## src/rtl/loader_pkg.sv

```systemverilog
// Shared types and sizing constants for the program loader.
// Holds the load FSM state enum and default widths.
package loader_pkg;

  localparam int ADDR_W_DEF = 8;
  localparam int DATA_W_DEF = 8;
  // Length byte 0 encodes a full 2**ADDR_W image,
  // so the byte counter needs one extra bit.
  localparam int CNT_W_DEF  = ADDR_W_DEF + 1;

  typedef enum logic [2:0] {
    LOAD_LEN,
    LOAD_DATA,
    LOAD_CSUM,
    LOAD_DONE,
    LOAD_ERR
  } loadState_t;

  function automatic int cntWidth(input int addrW);
    return addrW + 1;
  endfunction

  function automatic logic isStreaming(
    input loadState_t s
  );
    return (s == LOAD_LEN) ||
           (s == LOAD_DATA) ||
           (s == LOAD_CSUM);
  endfunction

endpackage

```

## src/rtl/prog_ram.sv

```systemverilog
// Program RAM: 2**ADDR_W x DATA_W, one sync write, one async read.
// Ports: clk; we/waddr/wdata write port; raddr -> rdata read port.
module prog_ram
  import loader_pkg::*;
#(
  parameter int ADDR_W = ADDR_W_DEF,
  parameter int DATA_W = DATA_W_DEF
) (
  input  logic              clk,
  input  logic              we,
  input  logic [ADDR_W-1:0] waddr,
  input  logic [DATA_W-1:0] wdata,
  input  logic [ADDR_W-1:0] raddr,
  output logic [DATA_W-1:0] rdata
);

  localparam int DEPTH = 2 ** ADDR_W;

  logic [DATA_W-1:0] mem [DEPTH];

  // Contents are deliberately never cleared by reset.
  always_ff @(posedge clk) begin
    if (we) begin
      mem[waddr] <= wdata;
    end
  end

  // Same-cycle read of the address being written
  // returns the old value.
  assign rdata = mem[raddr];

endmodule

```

## src/rtl/prog_loader.sv

```systemverilog
// Program loader: byte stream -> RAM, holds CPU in reset until checksum ok.
// Ports: clk, rst (sync, active-low); in_data/in_valid/in_ready stream;
// mem_addr -> mem_val async read; cpu_rst, load_done, load_err status.
module prog_loader
  import loader_pkg::*;
#(
  parameter int ADDR_W = ADDR_W_DEF,
  parameter int DATA_W = DATA_W_DEF
) (
  input  logic              clk,
  input  logic              rst,
  input  logic [DATA_W-1:0] in_data,
  input  logic              in_valid,
  output logic              in_ready,
  input  logic [ADDR_W-1:0] mem_addr,
  output logic [DATA_W-1:0] mem_val,
  output logic              cpu_rst,
  output logic              load_done,
  output logic              load_err
);

  localparam int CNT_W = cntWidth(ADDR_W);

  loadState_t        state;
  logic [CNT_W-1:0]  count;
  logic [ADDR_W-1:0] wrPtr;
  logic [DATA_W-1:0] acc;

  logic              xfer;
  logic              wrEn;
  logic [CNT_W-1:0]  lenVal;
  logic [DATA_W-1:0] csumSum;

  // rst is folded in so no RAM write can slip
  // through on a reset edge.
  assign xfer    = rst & in_valid & in_ready;
  assign wrEn    = xfer & (state == LOAD_DATA);
  assign csumSum = acc + in_data;

  // Length 0 stands for a full-depth image.
  always_comb begin
    lenVal = CNT_W'(in_data);
    if (lenVal == '0) begin
      lenVal = CNT_W'(1) << ADDR_W;
    end
  end

  always_ff @(posedge clk) begin
    if (!rst) begin
      state     <= LOAD_LEN;
      count     <= '0;
      wrPtr     <= '0;
      acc       <= '0;
      in_ready  <= 1'b0;
      cpu_rst   <= 1'b1;
      load_done <= 1'b0;
      load_err  <= 1'b0;
    end else begin
      unique case (state)
        LOAD_LEN: begin
          in_ready <= 1'b1;
          if (xfer) begin
            count <= lenVal;
            wrPtr <= '0;
            acc   <= '0;
            state <= LOAD_DATA;
          end
        end
        LOAD_DATA: begin
          in_ready <= 1'b1;
          if (xfer) begin
            acc   <= acc + in_data;
            wrPtr <= wrPtr + ADDR_W'(1);
            count <= count - CNT_W'(1);
            if (count == CNT_W'(1)) begin
              state <= LOAD_CSUM;
            end
          end
        end
        LOAD_CSUM: begin
          if (xfer) begin
            in_ready <= 1'b0;
            if (csumSum == '0) begin
              state     <= LOAD_DONE;
              cpu_rst   <= 1'b0;
              load_done <= 1'b1;
            end else begin
              state    <= LOAD_ERR;
              load_err <= 1'b1;
            end
          end else begin
            in_ready <= 1'b1;
          end
        end
        LOAD_DONE, LOAD_ERR: begin
          in_ready <= 1'b0;
        end
        default: begin
          // Unreachable encodings park safely with CPU held.
          state    <= LOAD_ERR;
          in_ready <= 1'b0;
          load_err <= 1'b1;
        end
      endcase
    end
  end

  prog_ram #(
    .ADDR_W (ADDR_W),
    .DATA_W (DATA_W)
  ) uRam (
    .clk   (clk),
    .we    (wrEn),
    .waddr (wrPtr),
    .wdata (in_data),
    .raddr (mem_addr),
    .rdata (mem_val)
  );

endmodule
```

## config.mk

```make
export PLATFORM = ihp-sg13g2
export DESIGN_NAME = prog_loader
export DESIGN_NICKNAME = d
export VERILOG_FILES = /design/src/rtl/loader_pkg.sv /design/src/rtl/prog_ram.sv /design/src/rtl/prog_loader.sv
export SDC_FILE = /design/constraint.sdc
export NUM_CORES = 2
export LEC_CHECK = 0
export ABC_AREA = 1
export ABC_CLOCK_PERIOD_IN_PS = 1900
export BUFFER_PORTS_ARGS = -buffer_cell sg13g2_buf_4
export CAP_MARGIN = 20
export CORE_MARGIN = 24
export CORE_UTILIZATION = 46
export CTS_CLUSTER_SIZE = 5
export DETAILED_ROUTE_END_ITERATION = 16
export GPL_ROUTABILITY_DRIVEN = 0
export PLACE_DENSITY = 0.69
export SYNTH_ARGS = -nofsm -noshare
export SYNTH_HDL_FRONTEND = slang
export SYNTH_SLANG_ARGS = --single-unit
export TNS_END_PERCENT = 50
```

## constraint.sdc

```tcl
create_clock -name clk -period 1.9 [get_ports clk]
set_input_delay 0.475 -clock clk [delete_from_list [all_inputs] [get_ports clk]]
set_output_delay 0.475 -clock clk [all_outputs]
set_load 0.02 [all_outputs]
```

## ihp-sg13g2_excerpts/config.mk

```make
# Excerpt of ihp-sg13g2/config.mk
# A value set with ?= is a default, which the design's own settings replace.
export DONT_USE_CELLS += \
sg13g2_lgcp_1 \
sg13g2_sighold \
sg13g2_slgcp_1 \
sg13g2_dfrbp_2
export IO_PLACER_V ?= Metal2
export IO_PLACER_H ?= Metal3
export CORE_MARGIN ?= 17.5
export PLACE_DENSITY ?= 0.65
export MIN_ROUTING_LAYER    ?= Metal2
export MAX_ROUTING_LAYER    ?= Metal5
```

## ihp-sg13g2_excerpts/tech.lef

```lef
# Excerpt of ihp-sg13g2/lef/sg13g2_tech.lef
LAYER Metal2
  TYPE ROUTING ;
  DIRECTION VERTICAL ;
  PITCH 0.48 ;
  WIDTH 0.20 ;
END Metal2
LAYER Metal3
  TYPE ROUTING ;
  DIRECTION HORIZONTAL ;
  PITCH 0.42 ;
  WIDTH 0.20 ;
END Metal3
LAYER Metal4
  TYPE ROUTING ;
  DIRECTION VERTICAL ;
  PITCH 0.48 ;
  WIDTH 0.20 ;
END Metal4
LAYER Metal5
  TYPE ROUTING ;
  DIRECTION HORIZONTAL ;
  PITCH 0.42 ;
  WIDTH 0.20 ;
END Metal5
# Excerpt of ihp-sg13g2/lef/sg13g2_stdcell.lef
SITE CoreSite
  CLASS CORE ;
  SIZE 0.48 BY 3.78 ;
END CoreSite
```

## ihp-sg13g2_excerpts/setRC.tcl

```tcl
# Excerpt of ihp-sg13g2/setRC.tcl
# Resistance in kohm and capacitance in pF, per um of wire. Final timing uses extracted values instead.
set_layer_rc -layer Metal2 -resistance 2.53519E-03 -capacitance 1.69121E-04
set_layer_rc -layer Metal3 -resistance 1.54329E-03 -capacitance 1.82832E-04
set_layer_rc -layer Metal4 -resistance 6.31424E-04 -capacitance 1.66454E-04
set_layer_rc -layer Metal5 -resistance 6.84051E-04 -capacitance 8.57431E-05
set_wire_rc -signal -resistance 2.07259E-03 -capacitance 1.73072E-04
set_wire_rc -clock -resistance 2.48603E-03 -capacitance 1.44812E-04
```

## ihp-sg13g2_excerpts/cells.lib

```liberty
/* Parts of the Liberty data used for synthesis and timing (excerpt, values as in the source). It
   holds, for a selection of cell families, the type with the most total area after synthesis. Some
   cells of the worst setup path after synthesis are included. Some of that path's arcs have their
   delay table, with only the index points near the path's slews and loads. Where several tables fit
   an arc's edges, the slowest sets its delay; tables that set no delay on this path are left out.
   Further tables are examples, with their first few index points only. Other cells, attributes and
   tables are omitted. */
/* ihp-sg13g2/lib/sg13g2_stdcell_typ_1p20V_25C.lib */
library (sg13g2_stdcell_typ_1p20V_25C) {
  delay_model : table_lookup;
  capacitive_load_unit (1,pf);
  leakage_power_unit : "1pW";
  time_unit : "1ns";
  voltage_unit : "1V";
  nom_temperature : 25;
  nom_voltage : 1.2;
  operating_conditions (sg13g2_stdcell_typ_1p20V_25C) {
    process : 1;
    temperature : 25;
    voltage : 1.2;
  }
  lu_table_template (TIMING_DELAY_7x7ds1) {
    variable_1 : input_net_transition;
    variable_2 : total_output_net_capacitance;
  }
  power_lut_template (passive_POWER_7x1ds1) {
    variable_1 : input_transition_time;
  }
  cell (sg13g2_a21oi_1) {
    area : 9.072;
    pin (Y) {
      direction : "output";
      function : "!((A1*A2)+B1)";
      max_capacitance : 0.3;
      timing () {
        related_pin : "B1";
        timing_sense : negative_unate;
        timing_type : combinational;
        when : "(A1 * !A2)";
        cell_fall (TIMING_DELAY_7x7ds1) {
          index_1 ("0.0186, 0.0966");
          index_2 ("0.001, 0.0234, 0.039");
          values ( \
            "0.0222611, 0.0743531, 0.10908", \
            "0.0440485, 0.120523, 0.158282" \
          );
        }
      }
    }
    pin (A1) {
      direction : "input";
      capacitance : 0.00301392;
      rise_capacitance : 0.00298592;
      fall_capacitance : 0.00304192;
    }
    pin (A2) {
      direction : "input";
      capacitance : 0.00304949;
      rise_capacitance : 0.00309582;
      fall_capacitance : 0.00300316;
    }
    pin (B1) {
      direction : "input";
      capacitance : 0.00287829;
      rise_capacitance : 0.0029488;
      fall_capacitance : 0.00280779;
    }
  }
  cell (sg13g2_dfrbpq_1) {
    area : 48.9888;
    cell_leakage_power : 510.516;
    pin (Q) {
      direction : "output";
      function : "IQ";
      max_capacitance : 0.3;
    }
    pin (CLK) {
      direction : "input";
      capacitance : 0.00276968;
      rise_capacitance : 0.00296935;
      fall_capacitance : 0.00253673;
      internal_power () {
        rise_power (passive_POWER_7x1ds1) {
          index_1 ("0.0186, 0.0966, 0.174");
          values ( \
            "0.0110468, 0.0106605, 0.0106869" \
          );
        }
      }
    }
    pin (D) {
      direction : "input";
      capacitance : 0.00141962;
      rise_capacitance : 0.00140953;
      fall_capacitance : 0.00142972;
    }
    pin (RESET_B) {
      direction : "input";
      capacitance : 0.00508666;
      rise_capacitance : 0.00509659;
      fall_capacitance : 0.00507838;
    }
    ff (IQ,IQN) {
      clear : "RESET_B'";
      clocked_on : "CLK";
      next_state : "D";
    }
  }
  cell (sg13g2_inv_1) {
    area : 5.4432;
    pin (Y) {
      direction : "output";
      function : "!(A)";
      max_capacitance : 0.3;
      timing () {
        related_pin : "A";
        timing_sense : negative_unate;
        timing_type : combinational;
        cell_rise (TIMING_DELAY_7x7ds1) {
          index_1 ("0.0186, 0.0966, 0.174");
          index_2 ("0.001, 0.0234");
          values ( \
            "0.0205647, 0.0848969", \
            "0.0398334, 0.127379", \
            "0.0494593, 0.16103" \
          );
        }
      }
    }
    pin (A) {
      direction : "input";
      capacitance : 0.00286745;
      rise_capacitance : 0.0029192;
      fall_capacitance : 0.00281571;
    }
  }
  cell (sg13g2_nand2_1) {
    area : 7.2576;
    cell_leakage_power : 81.2456;
    pin (Y) {
      direction : "output";
      function : "!(A*B)";
      max_capacitance : 0.3;
      timing () {
        related_pin : "A";
        timing_sense : negative_unate;
        timing_type : combinational;
        cell_fall (TIMING_DELAY_7x7ds1) {
          index_1 ("0.0186, 0.0966");
          index_2 ("0.001, 0.0234");
          values ( \
            "0.0301493, 0.124142", \
            "0.0529312, 0.165599" \
          );
        }
      }
    }
    pin (A) {
      direction : "input";
      capacitance : 0.00288593;
      rise_capacitance : 0.00292764;
      fall_capacitance : 0.00284422;
    }
    pin (B) {
      direction : "input";
      capacitance : 0.00297812;
      rise_capacitance : 0.00309603;
      fall_capacitance : 0.0028602;
    }
  }
  cell (sg13g2_o21ai_1) {
    area : 9.072;
    cell_leakage_power : 126.64;
    pin (Y) {
      direction : "output";
      function : "!((A1+A2)*B1)";
      max_capacitance : 0.3;
      timing () {
        related_pin : "A2";
        timing_sense : negative_unate;
        timing_type : combinational;
        cell_rise (TIMING_DELAY_7x7ds1) {
          index_1 ("0.0186, 0.0966, 0.174");
          index_2 ("0.001, 0.0234");
          values ( \
            "0.0584838, 0.216364", \
            "0.0878974, 0.251992", \
            "0.108542, 0.286795" \
          );
        }
      }
    }
    pin (A1) {
      direction : "input";
      capacitance : 0.00337155;
      rise_capacitance : 0.00346418;
      fall_capacitance : 0.00327892;
    }
    pin (A2) {
      direction : "input";
      capacitance : 0.0033406;
      rise_capacitance : 0.00352754;
      fall_capacitance : 0.00315366;
    }
    pin (B1) {
      direction : "input";
      capacitance : 0.00320963;
      rise_capacitance : 0.00329962;
      fall_capacitance : 0.00311964;
    }
  }
}
```

# --- Word-level counts from Yosys, hierarchy flattened ---
# Memories as Yosys holds them, arrays and structs flattened.
# Cells that the tools add are included.
word_totals:
  reg_bits: 32
  ram_bits: 2048
  output_inout_bits: 12
  word_cells: 60
  mem_count: 1
classes:
  n_addsub: 3
  n_eq_ne: 10
  n_mux: 22
  n_bitwise: 5
  reduce_logical: 11
memory_table:
  columns: ["memory", "depth", "width", "read_ports", "rd_ports_with_merged_regs", "wr", "line_no", "source"]
  rows:
  - ["uRam.mem", 256, 8, 1, 0, 1, "prog_ram.sv:19", "logic [DATA_W-1:0] mem [DEPTH];"]
op_table:
  columns: ["cell", "n"]
  rows:
  - ["8-bit case mux with 2 select lines", 2]
  - ["9-bit 2-to-1 mux", 3]
  - ["8-bit 2-to-1 mux", 3]
  - ["9-bit case mux with 2 select lines", 1]
  - ["8-bit logical NOT", 2]
  - ["3-bit 2-to-1 mux", 5]
  - ["3-bit case mux with 4 select lines", 1]
  - ["9-bit by 1-bit equality test with 1-bit output (second input constant)", 1]
  - ["3-bit AND reduction", 3]
  - ["9-bit by 1-bit subtractor with 9-bit output (second input constant)", 1]
  - ["8-bit by 1-bit adder with 8-bit output (second input constant)", 1]
  - ["8-bit adder", 1]
  - ["2-bit inequality test (second input constant)", 4]
  - ["3-bit by 2-bit equality test with 1-bit output (second input constant)", 2]
  - ["1-bit 2-to-1 mux", 5]
  - ["5-bit AND reduction", 1]
  - ["1-bit case mux with 2 select lines", 2]
  - ["2-bit OR reduction", 2]
  - ["4-bit OR reduction", 1]
  - ["1-bit bitwise AND", 3]
  - ["3-bit by 1-bit equality test with 1-bit output (second input constant)", 1]
  - ["3-bit equality test (second input constant)", 1]
  - ["3-bit logical NOT", 1]
  - ["2-bit by 1-bit inequality test with 1-bit output (second input constant)", 1]
  - ["other kinds (2)", 3]

# --- Depth between registers and ports, before layout ---
logic_depth:
  ltp_word: 5
  mapped_depth: 18
  ltp_nobuf: 17

# --- Hierarchy ---
# A second synthesis with hierarchy kept.
unflattened:
  hier_cells: 12417
  hier_area_um2: 203252.7
modules_own_cells:
  columns: ["module", "n_inst", "cells_each", "area_each_um2", "seq_area_each_um2"]
  rows:
  - ["prog_ram", 1, 12172, 199847.1, 100329.1]
  - ["prog_loader", 1, 245, 3405.6, 1567.6]

# --- Worst setup path before layout ---
# OpenSTA, ideal clock, no wires.
synth_path:
  path_kind: "input port to output port"
  from: "input port mem_addr[2]"
  to: "output port mem_val[2]"
  t_arrival_ns: 1.652
  slack_ns: -0.227
  stages: 13
  path_buffers: 4
  cell_sequence: "inv_1 > buf_4 > buf_4 > buf_4 > buf_4 > nand2_1 > a221oi_1 > o21ai_1 > a21oi_1 > a21oi_1 > o21ai_1 > nand2_1 > o21ai_1"
synth_between:
  elab_chain_cells: 1
synth_rtl:
  columns: ["item", "line_no", "source"]
  rows:
  - ["start, declared", "prog_loader.sv:15", "input logic [ADDR_W-1:0] mem_addr,"]
  - ["memory 256 x 8 bit", null, null]
  - ["end, declared", "prog_loader.sv:16", "output logic [DATA_W-1:0] mem_val,"]
# No other way between the ends.

# --- Worst setup path after layout ---
layout_path:
  from: "input port mem_addr[2]"
  to: "output port mem_val[6]"
# Same word-level chain as after synthesis.

# --- Cells and area after synthesis, for the excerpt's cell types ---
synth_cells_by_type:
  columns: ["cell_type", "n", "area_um2"]
  rows:
  - ["dfrbpq_1", 2080, 101896.7]
  - ["o21ai_1", 2591, 23505.6]
  - ["nand2_1", 2684, 19479.4]
  - ["a21oi_1", 920, 8346.2]
  - ["inv_1", 457, 2487.5]
  - ["other types (31)", 2954, 34023.5]
  - ["total", 11686, 189739.0]

# --- Worst setup path after synthesis, arc by arc ---
# OpenSTA, ideal clock, no wires.
synth_launch:
  path_kind: "input port to output port"
  input_arrival_ns: 0.4750
synth_arcs:
  columns: ["cell_type", "arc", "edges", "input_slew_ns", "output_load_pF", "arc_delay_ns", "out_arrival_ns"]
  rows:
  - ["inv_1", "A to Y", "fall to rise", 0.0000, 0.0039, 0.0235, 0.4985]
  - ["buf_4", "A to X", "rise to rise", 0.0201, 0.0246, 0.0910, 0.5894]
  - ["buf_4", "A to X", "rise to rise", 0.0416, 0.0319, 0.1085, 0.6980]
  - ["buf_4", "A to X", "rise to rise", 0.0492, 0.0304, 0.1114, 0.8093]
  - ["buf_4", "A to X", "rise to rise", 0.0480, 0.0300, 0.1104, 0.9198]
  - ["nand2_1", "A to Y", "rise to fall", 0.0477, 0.0030, 0.0474, 0.9672]
  - ["a221oi_1", "A2 to Y", "fall to rise", 0.0350, 0.0035, 0.1470, 1.1142]
  - ["o21ai_1", "A1 to Y", "rise to fall", 0.1141, 0.0030, 0.0867, 1.2008]
  - ["a21oi_1", "A1 to Y", "fall to rise", 0.0482, 0.0030, 0.0684, 1.2692]
  - ["a21oi_1", "B1 to Y", "rise to fall", 0.0580, 0.0032, 0.0395, 1.3087]
  - ["o21ai_1", "A2 to Y", "fall to rise", 0.0481, 0.0029, 0.0834, 1.3921]
  - ["nand2_1", "A to Y", "rise to fall", 0.0719, 0.0032, 0.0560, 1.4481]
  - ["o21ai_1", "A2 to Y", "fall to rise", 0.0446, 0.0200, 0.2040, 1.6520]
synth_path_end:
  t_arrival_ns: 1.6520
  t_required_ns: 1.4250
  slack_ns: -0.2270

==> impl_metrics.tcl <==
set metrics [dict create \
    finalWirelength_um 461000 \
    skew_ns 0.0120 \
    gr-usage-metal2_pct 28.1 \
    rrSetupSlack_ns 0.14 \
    seq_area_frac_synth_pct 53.7 \
    clock-sinks 2080 \
    outcome "complete, but fails checks" \
    n_tap_cell 0 \
    place_ws_ns -1.90 \
    drcViolationCount 0 \
    die_area_mm2 0.476 \
    initial_core_util_pct 46.2 \
    ir_drop_mv 42.0 \
    htreeDepth 6 \
    end_kind "output pin" \
    fill_cells 20900 \
    fin_ws_ns -1.08 \
    grtUsagemetal3_pct 20.1 \
    drv_cap 0 \
    crit_arrival_ns 2.50 \
    hp-start "in_data[2]" \
    regArea_mm2 0.102 \
    cp.required_ns 1.42 \
    synth_top_area_cell "dfrbpq_1" \
    clockBufferDepth 4 \
    violations "fanout limit, setup timing" \
    grt_busiest_layer "Metal2" \
    placed_cell_area_mm2 0.218 \
    vias 94000 \
    fmax_mhz 336 \
    combPwrFrac_pct 4.4 \
    synthTopCellsByArea "dfrbpq_1, o21ai_1, nand2_1, a21oi_1, buf_4" \
    die_w_um 690 \
    yosysWarnings 1 \
    worst_pin_slew_ns 0.510 \
    grt.overflow.total 0 \
    whs_ns 0.251 \
    relSlewSlack_pct 79.7 \
    seqPwrFrac_pct 48.8 \
    layout.cells.non_filler 15900 \
    drt_iter0_markers 6128 \
    num_antenna_cells 0 \
    synth_top_area_share_pct 53.7 \
    grt_pass1_wl_um 678000 \
    slowest_delay_ns 0.28 \
    cts_tree "done" \
    hold_path_class "in -> reg" \
    synth_area_mm2 0.190 \
    power.internal_mw 102 \
    grt_max_degree 17 \
    avgSynthCellArea_um2 16.2 \
    synth_cells 11700 \
    hold_end "count[2]" \
    reg2regPathDepth 15 \
    setup-violations-final 8 \
    powerDensity_mw_per_mm2 497 \
    syn2layout_area_growth_pct 29.0 \
    vias_per_cell 5.91 \
    clock_latency_ns 0.48 \
    ys_ff_latch 2080 \
    clockRootBuffer "buf_16" \
    die_h_um 690 \
    crit_slowest_cell "a221oi_1" \
    fin_area_mm2 0.245 \
    switchingPower_mw 20.1 \
    holdPathStages 3 \
    multi_input_area_mm2 0.0683 \
    dp_cells 15300 \
    drive_gt1_share_pct 13.2 \
    period_minus_slack_ns 2.98 \
    grt_pass1_vias 91300 \
    clkTransAtPathRegs_ns 0.02 \
    rsz0062_at_grt "true" \
    swShare_pct 16.5 \
    r2r-end "uRam.mem[36][1]" \
    hold_violations 0 \
    rows 169 \
    grt_antenna_before_repair 7 \
    dp_hpwl_um 345000 \
    path_class "in -> out" \
    layout.nets 15900 \
    portBuffers 30 \
    drv_fanout 1 \
    grt_use_metal4_pct 0.661 \
    power_mw 122 \
    ys_types 36 \
    ant_nets 0 \
    cts_buffers 497 \
    grt_usage_pct 12.1 \
    ios 31 \
    r2r_start "state[1]" \
    pwr-share-clk_pct 46.7 \
    core_area_mm2 0.410 \
    crit_path_max_fanout 8 \
    firstDrtPassIters 6 \
    path_common_cell "nor3_1" \
    leakagePower_nw 12100 \
    start_kind "primary input" \
    drv_slew 0 \
    post-route-period-util_pct 157 \
    wl_per_cell_um 29.0 \
    path_cells "buf_16, buf_16, inv_16, buf_4, buf_1, nand2_1, a221oi_1, nor3_1, buf_2, nor3_2, buf_2, nor3_1, nor3_2, nor3_1, nor2_2, buf_8" \
]
registers in the layout (all words and copies together), names as in the netlist:
register / flops
wrPtr: 8
load_done: 1
in_ready: 1
count: 9
cpu_rst: 1
acc: 8
load_err: 1
uRam.mem: 2048
state: 3
timing repair:
action                     CTS  global route
cloned                       0             0
setup endpoints to repair    8           758
hold buffers                 0             0
setup buffers               30            25
gates resized for setup    152           100
pin swaps                   54            51
cell usage after synthesis:
library cell     n
a21o_1          42
a21oi_1        920
a221oi_1       172
a22oi_1         51
and2_1          10
and3_1           5
buf_1          324
buf_16          17
buf_2          309
buf_4          429
buf_8          221
dfrbpq_1      2080
inv_1          457
inv_2            1
inv_4            1
inv_8            2
mux2_1          26
nand2_1       2684
nand2_2        129
nand2b_1       321
nand3_1        601
nand3b_1        17
nand4_1          2
nor2_1         105
nor2_2           3
nor2b_1         12
nor2b_2          1
nor3_1         134
nor3_2           1
nor4_1           2
o21ai_1       2591
or2_1            1
or3_1            1
tiehi            1
xnor2_1          4
xor2_1           9
cell usage in the layout (no fill, tap or decap), drive strengths merged:
cell / n
nor4: 2
and2: 10
a21oi: 920
o21ai: 2591
nor2b: 13
a221oi: 172
nand3b: 17
nand3: 601
or3: 1
xnor2: 4
xor2: 9
buf: 3439
a22oi: 51
dfrbpq: 2080
a21o: 42
mux2: 26
or2: 1
nor2: 108
nand4: 2
and3: 5
nand2b: 321
inv: 461
nand2: 2813
nor3: 135
tiehi: 2080
power groups by stage:
stage	registers [mW]	clock network [mW]	logic, mW
global placement	59.9	0	4.99
floorplan	59.9	0	2.78
global route	59.5	58.7	5.85
detailed placement	59.9	0	5.01
finish	59.5	56.9	5.39
CTS	59.5	56.8	5.19
cell type report:
class	count	share of cell area (%)
inverters	461	1.07
tie cells	2080	6.17
clock buffers	529	9.80
flip-flops and latches	2080	41.6
repair buffers	2910	13.4
multi-input cells	7844	27.9
critical path, delay by kind of cell:
| family | cells | cell delay [ns] |
|---|---|---|
| compound gates | 1 | 0.28 |
| simple gates | 7 | 0.84 |
| buf+inv | 8 | 0.90 |
metrics by stage:
stage / setup TNS (ns) / util (%)
after floorplan: -0.491 / -
after global placement: -81.21 / 53.2
after detailed placement: -83.91 / 53.3
after CTS: -8.73 / 59.5
after global routing: -9.47 / 59.7
final: -7.96 / 59.7
worst max-delay path by stage:
stage,start,to,cells after the start
5_1_grt,mem_addr[2],mem_val[2],18
3_5_place_dp,mem_addr[3],mem_val[6],17
3_3_place_gp,mem_addr[2],mem_val[6],16
4_1_cts,mem_addr[2],mem_val[4],18
2_1_floorplan,mem_addr[2],mem_val[2],12
6_report,mem_addr[2],mem_val[6],16
kinds of logic (layout without fill, tap and decap cells):
logic type	after synthesis	after routing	share of synthesized area (%)
buf+inv	1761	3900	10.5
xor+xnor	13	13	0.0995
mux	26	26	0.249
simple gates	4029	4029	16.8
flops	2080	2080	53.7
other cells	1	2080	0.00383
compound gates	3776	3776	18.7
routing by layer:
| layer | routed length, um | vias to the layer above | part of all wire (%) |
|---|---|---|---|
| Metal5 | 1030 | - | 0.22 |
| Metal4 | 27600 | 59 | 6.0 |
| Metal3 | 209000 | 3290 | 45 |
| Metal2 | 223000 | 43400 | 49 |
| Metal1 | - | 47200 | - |
Power figures use the tool's default switching activity.
